<file path="src/rtl/sa_req_sequencer.sv">
// Initiator for the sa start/done handshake: FIFO of targets, start sequencing, result capture.
// Optional SA_SEQ_TIMEOUT_EN: bound the wait for sa_done and report a timeout result (res_err=1).
module sa_req_sequencer #(
  parameter int YW      = 10,
  parameter int XW      = 4,
  parameter int DEPTH   = 4,
  parameter int SETUP   = 1,
  parameter int START_W = 1,
  parameter int TIMEOUT = 64
) (
  input  logic          clk,
  input  logic          rst,
  input  logic          tgt_valid,
  output logic          tgt_ready,
  input  logic [YW-1:0] tgt_data,
  output logic [YW-1:0] sa_y_t,
  output logic          sa_start,
  input  logic          sa_done,
  input  logic [XW-1:0] sa_x,
  output logic          res_valid,
  input  logic          res_ready,
  output logic [XW-1:0] res_x,
  output logic [YW-1:0] res_y_t,
  output logic          res_err,
  output logic          busy
);
  // Handshakes: a transfer happens on a rising clk edge where valid and ready are both 1;
  // valid never waits on ready, and offered data stays stable until accepted.

  localparam int AW   = (DEPTH > 1) ? $clog2(DEPTH) : 1;
  localparam int CMAX = (TIMEOUT > SETUP) ? ((TIMEOUT > START_W) ? TIMEOUT : START_W)
                                          : ((SETUP > START_W) ? SETUP : START_W);
  localparam int CW   = $clog2(CMAX + 1);

  typedef enum logic [2:0] {
    S_IDLE, S_LOAD, S_START, S_WAIT_DONE, S_WAIT_LOW, S_PUSH
  } state_t;

  state_t          state, state_nxt;
  logic [YW-1:0]   mem [DEPTH];
  logic [AW:0]     wr_ptr, rd_ptr;
  logic            fifo_empty, fifo_full, push, pop;
  logic [CW-1:0]   cnt, cnt_nxt;
  logic [YW-1:0]   y_q;
  logic [XW-1:0]   x_cap;
  logic            cap_ok, res_load;
`ifdef SA_SEQ_TIMEOUT_EN
  logic            cap_to, err_cap;
`endif

  assign fifo_empty = (wr_ptr == rd_ptr);
  assign fifo_full  = (wr_ptr[AW] != rd_ptr[AW]) && (wr_ptr[AW-1:0] == rd_ptr[AW-1:0]);
  assign tgt_ready  = ~fifo_full & ~rst;
  assign push       = tgt_valid & tgt_ready;
  assign sa_y_t     = y_q;
  assign sa_start   = (state == S_START);
  assign busy       = (state != S_IDLE) | ~fifo_empty;

  always_comb begin
    state_nxt = state;
    cnt_nxt   = cnt;
    pop       = 1'b0;
    cap_ok    = 1'b0;
    res_load  = 1'b0;
`ifdef SA_SEQ_TIMEOUT_EN
    cap_to    = 1'b0;
`endif
    unique case (state)
      S_IDLE: if (!fifo_empty) begin
        pop       = 1'b1;
        cnt_nxt   = '0;
        state_nxt = S_LOAD;
      end
      S_LOAD: if (cnt == CW'(SETUP - 1)) begin
        cnt_nxt   = '0;
        state_nxt = S_START;
      end else begin
        cnt_nxt = cnt + CW'(1);
      end
      // Counter is cleared on the way into WAIT_DONE so the timeout starts fresh.
      S_START: if (cnt == CW'(START_W - 1)) begin
        cnt_nxt   = '0;
        state_nxt = S_WAIT_DONE;
      end else begin
        cnt_nxt = cnt + CW'(1);
      end
      S_WAIT_DONE: begin
        if (sa_done) begin
          cap_ok    = 1'b1;
          state_nxt = S_WAIT_LOW;
        end
`ifdef SA_SEQ_TIMEOUT_EN
        else if (cnt == CW'(TIMEOUT - 1)) begin
          cap_to    = 1'b1;
          state_nxt = S_PUSH;
        end else begin
          cnt_nxt = cnt + CW'(1);
        end
`endif
      end
      S_WAIT_LOW: if (!sa_done) state_nxt = S_PUSH;
      S_PUSH: if (!res_valid || res_ready) begin
        res_load  = 1'b1;
        state_nxt = S_IDLE;
      end
      default: state_nxt = S_IDLE;
    endcase
  end

  always_ff @(posedge clk) begin
    if (push) mem[wr_ptr[AW-1:0]] <= tgt_data;
  end

  always_ff @(posedge clk or posedge rst) begin
    if (rst) begin
      state     <= S_IDLE;
      cnt       <= '0;
      wr_ptr    <= '0;
      rd_ptr    <= '0;
      y_q       <= '0;
      x_cap     <= '0;
      res_valid <= 1'b0;
      res_x     <= '0;
      res_y_t   <= '0;
    end else begin
      state <= state_nxt;
      cnt   <= cnt_nxt;
      if (push) wr_ptr <= wr_ptr + (AW+1)'(1);
      if (pop) begin
        rd_ptr <= rd_ptr + (AW+1)'(1);
        y_q    <= mem[rd_ptr[AW-1:0]];
      end
      if (cap_ok) x_cap <= sa_x;
`ifdef SA_SEQ_TIMEOUT_EN
      if (cap_to) x_cap <= '0;
`endif
      // A load in the same cycle as an accept keeps res_valid high with fresh data.
      if (res_load) begin
        res_valid <= 1'b1;
        res_x     <= x_cap;
        res_y_t   <= y_q;
      end else if (res_ready) begin
        res_valid <= 1'b0;
      end
    end
  end

`ifdef SA_SEQ_TIMEOUT_EN
  always_ff @(posedge clk or posedge rst) begin
    if (rst) begin
      err_cap <= 1'b0;
      res_err <= 1'b0;
    end else begin
      if (cap_ok) err_cap <= 1'b0;
      if (cap_to) err_cap <= 1'b1;
      if (res_load) res_err <= err_cap;
    end
  end
`else
  assign res_err = 1'b0;
`endif

endmodule
</file>
<file path="config.mk">
export PLATFORM = ihp-sg13g2
export DESIGN_NAME = sa_req_sequencer
export DESIGN_NICKNAME = d
export VERILOG_FILES = /design/src/rtl/sa_req_sequencer.sv
export SDC_FILE = /design/constraint.sdc
export NUM_CORES = 1
export LEC_CHECK = 0
export BUFFER_PORTS_ARGS = -buffer_cell sg13g2_buf_2
export CAP_MARGIN = 10
export CORE_UTILIZATION = 52
export CTS_CLUSTER_SIZE = 7
export DETAILED_ROUTE_END_ITERATION = 10
export PLACE_DENSITY = 0.89
export SYNTH_ARGS = -nofsm -noshare
export SYNTH_HDL_FRONTEND = slang
export SYNTH_SLANG_ARGS = --single-unit
</file>
<file path="constraint.sdc">
create_clock -name clk -period 1.2 [get_ports clk]
set_input_delay 0.12 -clock clk [delete_from_list [all_inputs] [get_ports clk]]
set_output_delay 0.12 -clock clk [all_outputs]
set_load 0.02 [all_outputs]
</file>
==> results of run 1 <==
==> where the power goes <==
part	total [uW]	internal [uW]	switching (uW)
Combinational	3440	2010	1430
Clock	1770	1030	737
Sequential	6120	5610	512
==> metal layers <==
layer	part of all wire [%]	up-vias	track usage [%]	routed length, um
Metal4	4.4	0	0	509
Metal1	-	1306	-	-
Metal2	54	1128	19.12	6345
Metal5	0	-	0	0
Metal3	41	80	10.99	4814
==> Yosys cell counts (all sizes together) <==
library cell,count
xnor2,6
and2,4
nand4,2
nor4,3
mux4,10
mux2,69
and3,2
a21oi,4
nand2b,3
tielo,1
or2,3
nor2,11
nand2,17
nor3,6
dfrbpq,85
or3,1
inv,5
xor2,10
or4,1
a22oi,1
nor2b,1
tiehi,1
buf,16
nand3b,1
nand3,4
o21ai,7
==> final cells by class <==
| cell class | instances | share of cell area [%] |
|---|---|---|
| multi-input cells | 166 | 29.38 |
| repair buffers | 102 | 13.19 |
| inverters | 5 | 0.3367 |
| flip-flops and latches | 85 | 48.40 |
| clock buffers | 17 | 4.545 |
| clock inverters | 11 | 0.6944 |
| tie cells | 41 | 3.451 |
==> state kept, by name, indices dropped and copies added (netlist names) <==
register and count:
res_y_t 10, rd_ptr 3, sa_y_t 10, res_valid 1, state 3, cnt 7
wr_ptr 3, res_x 4, mem 40, x_cap 4
==> cell families (layout without fill, tap and decap cells) <==
group                     count (synthesis)  after routing  synth area share [%]
xor gates and xnor gates                 16             16                 3.388
AOI/OAI and AO/OA                        12             12                 1.614
buffers and inverters                    21            135                 2.700
DFF                                      85             85                 60.75
and+or+nand+nor                          59             59                 7.517
other                                     2             41                0.2118
muxes                                    79             79                 23.82
==> tightest hold or removal path, cell delays in order <==
cell	delay, ps
buf_2	50
nand2b_1	100
o21ai_1	50
==> how the worst max path moves through the flow <==
stage | start | to | cells after the start
CTS | rd_ptr[0] | busy | 5
global route | wr_ptr[2] | busy | 4
detailed placement | rd_ptr[0] | mem[0][6] | 6
floorplan | rst | tgt_ready | 2
finish | wr_ptr[0] | mem[0][6] | 7
global placement | rd_ptr[2] | mem[3][4] | 6
==> metrics by stage <==
step / worst slack [ps] / setup TNS, ps / util [%] / std cells / instance area, um2
floorplan: 20.56 / 0 / - / 313 / 7138
global placement: 77.44 / 0 / 59.55 / 376 / 7715
detailed placement: -11.47 / -31.14 / 59.55 / 376 / 7715
CTS: -71.99 / -272.5 / 65.24 / 420 / 8451
global route: -128.5 / -3027 / 66.55 / 427 / 8622
finish: -52.09 / -536.4 / 66.55 / 427 / 8622
==> what timing repair did <==
| action | CTS | global route |
|---|---|---|
| pin swaps | 1 | 6 |
| setup buffers | 2 | 8 |
| resized for setup | 12 | 21 |
| endpoints found under the hold margin | 38 | 0 |
| endpoints found under the setup margin | 27 | 66 |
| hold buffers | 14 | 0 |
==> summary.md, run 1 <==
| Metric | Value |
|---|---|
| Max-fanout violation count | `1` |
| Layout cell share with drive strength beyond 1 | `23.19%` |
| Reg-to-Reg Start | `wr_ptr[0]` |
| Nets | `between 400 and 500` |
| Post-DRT Antenna Nets | `0` |
| Crit path max-delay family | `simple AND/OR/NAND/NOR gates` |
| CTS tree | `done` |
| CTS sink count | `85` |
| H-tree depth | `4` |
| Flops & latches, synth | `85` |
| Crit path max fanout | `6` |
| Slowest CP cell | `dfrbpq_2` |
| # fillers | `565` |
| Clock-pin slew on the worst setup and hold paths | `around 40 ps` |
| Global-route wire length before repair | `~18000 um` |
| DR iter-0 viols | `about 130` |
| Seq/Total Area, Yosys | `between 60% and 70%` |
| Buf+Inv Stages, Crit Path | `2` |
| Detailed-route vias per instance | `between 5 and 6` |
| Reg2Reg Setup Slack | `-50 ps` |
| FP Rows | `30` |
| Worst hold endpoint | `res_valid` |
| Hold slack | `~25 ps` |
| TritonCTS buffer count | `17` |
| CP Data Required Time | `about 1400 ps` |
| Yosys top cell area share | `around 60%` |
| Gr ovfl total | `0` |
| Min-delay worst type | `in2reg` |
| Violated checks | `fanout limit, setup timing` |
| Placer congestion estimate | `approximately 0.46` |
| Clk Latency, worst-skew pair | `approximately 340 ps` |
| Via Count | `approximately 2500` |
| Avg Inst Size Synth | `about 25 um2` |
| Die width | `~150 um` |
| RSZ-0062 raised after global routing | `true` |
| Final Hold Fails | `0` |
| Core area | `roughly 13000 um2` |
| Total wire length | `~12000 um` |
| Initial Util | `a little over half` |
| Io pins | `48` |
| Synth top area cells | `dfrbpq_1 61%, mux2_1 18%, mux4_1 5.6%` |
| Power density cells | `about 1300 nW/um2` |
| Vias in the first global route | `about 2700` |
| Tapcells | `0` |
| Status | `finished with violations` |
| Die ar. | `22440 um2` |
| Worst path max stage delay | `between 150 and 200 ps` |
| Tcrit/Tclk final | `104.3%` |
| Multi-input logic area | `between 2000 and 3000 um2` |
| Clock root buffer | `buf_4` |
| R2R depth | `7` |
| Yosys cell types | `30` |
| Synth warn | `1` |
| FF/Latch Area | `4173 um2` |
| Fmax | `approximately 0.80 GHz` |
| Crit path DAT | `1470 ps` |
| Hold Path Origin | `res_ready` |
| Pwr Total | `about 11000 uW` |
| Relative slew slack | `just under 90%` |
| Area Growth Syn to Fin | `25.78%` |
| DPL Wire Length | `8466 um` |
| WL per Instance | `around 27 um` |
| Slew Viols, Final | `0` |
| Diodes inserted | `0` |
| Total GRT Usage | `under 10%` |
| Mapped Cells | `~270` |
| Clk_skew | `approximately 7.4 ps` |
| Most common cell after layout, fill and taps aside | `dfrbpq_1` |
| Area leader, netlist | `dfrbpq_1` |
| Port Buf Inserts | `between 40 and 50` |
| WHS Path Cells | `3` |
| Setup-failing EPs final | `22` |
| Peak supply drop | `around 14 mV` |
| Setup crit start kind | `flip-flop` |
| Detailed Routing Iterations Pass 1 | `4` |
| LEAKAGE | `~0.34 uW` |
| # DRC | `0` |
| Die Span Y | `~150 um` |
| Max-Cap Viols | `0` |
| Slew @ Worst Pin | `~300 ps` |
| Antenna violations before repair | `0` |
| Most frequent cells in the layout | `80 x dfrbpq_1, 69 x mux2_1, 55 x buf_2` |
| Largest net degree at the start of global routing | `17` |
| Critical-path cell list | `xor2_1, or3_1, buf_2, nand2_2, nor3_2, buf_8, mux2_1` |
| Setup CP Type | `reg2reg` |
| PnR worst setup slack | `-52.09 ps` |
| Clock tree buffer depth | `2` |
| Worst Setup End Kind | `flip-flop` |
| Tmin final | `between 1000 and 1500 ps` |
| FF-to-FF End | `mem[0][6]` |
| Syn Std Cell Area | `~6900 um2` |
Power figures use the tool's default switching activity.
==> inputs of run 2 (changes only) <==
--- a/config.mk
+++ b/config.mk
@@ -5,12 +5,14 @@
 export SDC_FILE = /design/constraint.sdc
 export NUM_CORES = 1
 export LEC_CHECK = 0
+export ABC_AREA = 1
 export BUFFER_PORTS_ARGS = -buffer_cell sg13g2_buf_2
 export CAP_MARGIN = 10
-export CORE_UTILIZATION = 52
+export CORE_UTILIZATION = 53
+export CTS_BUF_LIST = sg13g2_buf_8
 export CTS_CLUSTER_SIZE = 7
 export DETAILED_ROUTE_END_ITERATION = 10
-export PLACE_DENSITY = 0.89
+export PLACE_DENSITY = 0.9
 export SYNTH_ARGS = -nofsm -noshare
 export SYNTH_HDL_FRONTEND = slang
 export SYNTH_SLANG_ARGS = --single-unit
==> run 2 against run 1 <==
Compared with the run above:
- the flow finishes with violations (fanout limit)
- clock skew fell by 2.9 ps
- final area barely moved
- synthesized area rose by 5.5%
- sequential cell count did not move
- non-clock buffer count fell by 9
- final cell count rose by 35%
- first-iteration DRC count rose by 32%
- wire length rose by 6.5%
- die area rose by 2.7%
- global-route usage rose by 0.39 points
- sequential share of layout area barely moved
- hold slack improved by 62 ps
- highest routed layer is now Metal5
==> summary.md, run 2 <==
| Metric | Value |
|---|---|
| FP Rows | `30 (unchanged)` |
| Reg-to-Reg Start | `wr_ptr[1] (was wr_ptr[0])` |
| Reg2Reg Setup Slack | `20 ps (was -50 ps)` |
| Layout cell share with drive strength beyond 1 | `16.98% (was 23.19%)` |
| Gr ovfl total | `0 (unchanged)` |
| Min-delay worst type | `in2reg (unchanged)` |
| Nets | `587 (was 437)` |
| Setup crit start kind | `flip-flop (unchanged)` |
| Placement Cell Area | `8011 um2 (was 7715 um2)` |
| R2R depth | `8 (was 7)` |
| Detailed Routing Iterations Pass 1 | `4 (unchanged)` |
| Violated checks | `fanout limit (was fanout limit, setup timing)` |
| Pwr Total | `11080 uW (was 11340 uW)` |
| Max-Cap Viols | `0 (unchanged)` |
| Tcrit/Tclk final | `98.49% (was 104.3%)` |
| Diodes inserted | `0 (unchanged)` |
| Slew @ Worst Pin | `222.4 ps (was 304.8 ps)` |
| Crit path max fanout | `6 (unchanged)` |
| Peak supply drop | `19.77 mV (was 14.36 mV)` |
| Via Count | `3223 (was 2514)` |
| PnR worst setup slack | `18.16 ps (was -52.09 ps)` |
| Detailed-route vias per instance | `5.586 (was 5.888)` |
| Area Growth Syn to Fin | `19.16% (was 25.78%)` |
| CTS tree | `done (unchanged)` |
| Worst path max stage delay | `190 ps (about the same)` |
| Die Span Y | `151.8 um (was 149.8 um)` |
| Clock root buffer | `buf_8 (was buf_4)` |
| FF-to-FF End | `mem[2][8] (was mem[0][6])` |
| LEAKAGE | `0.3374 uW (was 0.3414 uW)` |
| Crit path capture | `mem[2][8] (was mem[0][6])` |
| Setup_tns | `0 ps (was -536.4 ps)` |
| Core area | `13170 um2 (was 12950 um2)` |
| Crit path from | `wr_ptr[1] (was wr_ptr[0])` |
| Yosys top cell area share | `57.56% (was 60.75%)` |
| Yosys cell types | `30 (unchanged)` |
| Top FF cell, synth | `dfrbpq_1 (unchanged)` |
| Global-route wire length before repair | `20490 um (was 18070 um)` |
| Power density cells | `1285 nW/um2 (was 1315 nW/um2)` |
| CTS sink count | `85 (unchanged)` |
| Mapped Cells | `435 (was 274)` |
| Area leader, netlist | `dfrbpq_1 (unchanged)` |
| Total GRT Usage | `7.690% (was 7.297%)` |
| Die width | `151.8 um (was 149.8 um)` |
| Most frequent cells in the layout | `96 x nand2_1, 79 x dfrbpq_1, 53 x buf_2 (was 80 x dfrbpq_1, 69 x mux2_1, 55 x buf_2)` |
| Flops & latches, synth | `85 (unchanged)` |
| WHS Path Cells | `3 (unchanged)` |
| Tapcells | `0 (unchanged)` |
| Clock tree buffer depth | `2 (unchanged)` |
| Place WS | `28.09 ps (was -11.47 ps)` |
| Tmin final | `1182 ps (was 1252 ps)` |
| Vias in the first global route | `3294 (was 2695)` |
| Setup CP Type | `reg2reg (unchanged)` |
| Io pins | `48 (unchanged)` |
| Most frequent cell after synthesis | `nand2_1 (was dfrbpq_1)` |
| H-tree depth | `4 (unchanged)` |
| Initial Util | `54.92% (was 52.91%)` |
| Total wire length | `12430 um (was 11670 um)` |
| DPL Wire Length | `9653 um (was 8466 um)` |
| Post-DRT Antenna Nets | `0 (unchanged)` |
| Synth cell count leaders | `99 x nand2_1, 85 x dfrbpq_1, 45 x nand3_1 (was 85 x dfrbpq_1, 69 x mux2_1, 17 x nand2_1)` |
| Worst Setup End Kind | `flip-flop (unchanged)` |
| WL per Instance | `21.54 um (was 27.33 um)` |
| Slowest CP cell | `dfrbpq_2 (unchanged)` |
| Synth top area cells | `dfrbpq_1 58%, nand2_1 9.9%, nand3_1 5.6% (was dfrbpq_1 61%, mux2_1 18%, mux4_1 5.6%)` |
| Clk_skew | `4.540 ps (was 7.443 ps)` |
| Clock-pin slew on the worst setup and hold paths | `30 ps (was 40 ps)` |
| Placer congestion estimate | `0.5339 (was 0.4590)` |
| TritonCTS buffer count | `17 (unchanged)` |
| CP Data Required Time | `1280 ps (was 1420 ps)` |
| Post-route cell area | `8620 um2 (was 8622 um2)` |
| Fin util | `65.44% (was 66.55%)` |
| Syn Std Cell Area | `7234 um2 (was 6855 um2)` |
| Final Hold Fails | `0 (unchanged)` |
| Most common cell after layout, fill and taps aside | `nand2_1 (was dfrbpq_1)` |
| Setup-failing EPs final | `0 (was 22)` |
| Synth warn | `1 (unchanged)` |
| Status | `finished with violations (unchanged)` |
| Avg Inst Size Synth | `16.63 um2 (was 25.02 um2)` |
| Crit path DAT | `1270 ps (was 1470 ps)` |
| # DRC | `0 (unchanged)` |
| Fmax | `0.8461 GHz (was 0.7987 GHz)` |
| Max-fanout violation count | `1 (unchanged)` |
| Clk Latency, worst-skew pair | `230 ps (was 340 ps)` |
| # hold bufs at CTS | `0 (was 14)` |
| Relative slew slack | `91.13% (was 87.84%)` |
| Slew Viols, Final | `0 (unchanged)` |
| Largest net degree at the start of global routing | `17 (unchanged)` |
| Port Buf Inserts | `46 (unchanged)` |
| Critical-path cell list | `xnor2_1, nand2_1, nor2b_2, nor3_2, buf_1, nand2_2, buf_2, o21ai_1 (was xor2_1, or3_1, buf_2, nand2_2, nor3_2, buf_8, mux2_1)` |
| RSZ-0062 raised after global routing | `true (unchanged)` |
| Max FFs per register | `40 (unchanged)` |
| Seq/Total Area, Yosys | `57.56% (was 60.75%)` |
| Antenna violations before repair | `0 (unchanged)` |
| DR iter-0 viols | `170 (was 129)` |
| Die ar. | `23050 um2 (was 22440 um2)` |
## run 2: cell count changes after synthesis, moves of 4 or more
cell / delta
a21o_1: +4
a21oi_1: +13
inv_1: +36
mux2_1: -58
mux4_1: -10
nand2_1: +82
nand2b_1: +15
nand3_1: +41
nor2_1: +14
o21ai_1: +28
xor2_1: -8
## run 2: report_power, final
part	switching [uW]	internal, uW
registers	461	5590
logic	1890	1350
clock network	728	1060
## run 2: metrics by stage
stage	hold slack, ps	instances
4_1_cts	70.82	569
2_1_floorplan	228.6	474
5_1_grt	63.84	577
3_5_place_dp	278.9	540
6_report	87.46	577
3_3_place_gp	272.5	540
## run 2: worst min-delay path by stage
stage,startpoint,end,slack (ps)
6_report,tgt_data[3],mem[0][3],90
2_1_floorplan,tgt_data[1],mem[1][1],230
4_1_cts,tgt_data[3],mem[0][3],70
5_1_grt,sa_x[1],x_cap[1],60
3_5_place_dp,mem[1][8],mem[1][8],280
3_3_place_gp,mem[1][7],mem[1][7],270
## run 2: routing by layer
layer   wire (um)  GRT usage (%)  share of wire, %
Metal2       6612          19.58                53
Metal3       5415          12.06                44
Metal4        360        0.01964               2.9
Metal5         41              0              0.33
## run 2: kinds of logic after synthesis
| logic type | after synthesis | synth area share, % |
|---|---|---|
| AO/OA/AOI/OAI | 62 | 8.275 |
| XOR/XNOR | 10 | 2.007 |
| buffers and inverters | 61 | 6.296 |
| flip-flops | 85 | 57.56 |
| multiplexers | 11 | 2.759 |
| other | 2 | 0.2007 |
| AND/OR/NAND/NOR | 204 | 22.90 |
## run 2: cell type report
| class | instances | area (um2) |
|---|---|---|
| Clock inverter | 11 | 59.88 |
| Multi-Input combinational cell | 287 | 2633 |
| Sequential cell | 85 | 4175 |
| Timing Repair Buffer | 93 | 809.2 |
| Fill cell | 637 | 4552 |
| Clock buffer | 17 | 401.0 |
| Inverter | 43 | 244.9 |
| Tie cell | 41 | 297.6 |
## run 2: repair_timing
action | in CTS | in global routing
setup endpoints to repair | 1 | 55
setup buffers | 1 | 8
pin swaps | 0 | 10
resized for setup | 0 | 25
## run 2: worst max-delay path, delay by kind of cell, from the launching register on
family	cells	cell delay, ps
simple gates	4	350
buf+inv	2	240
flops	1	190
xor+xnor	1	140
compound gates	1	110
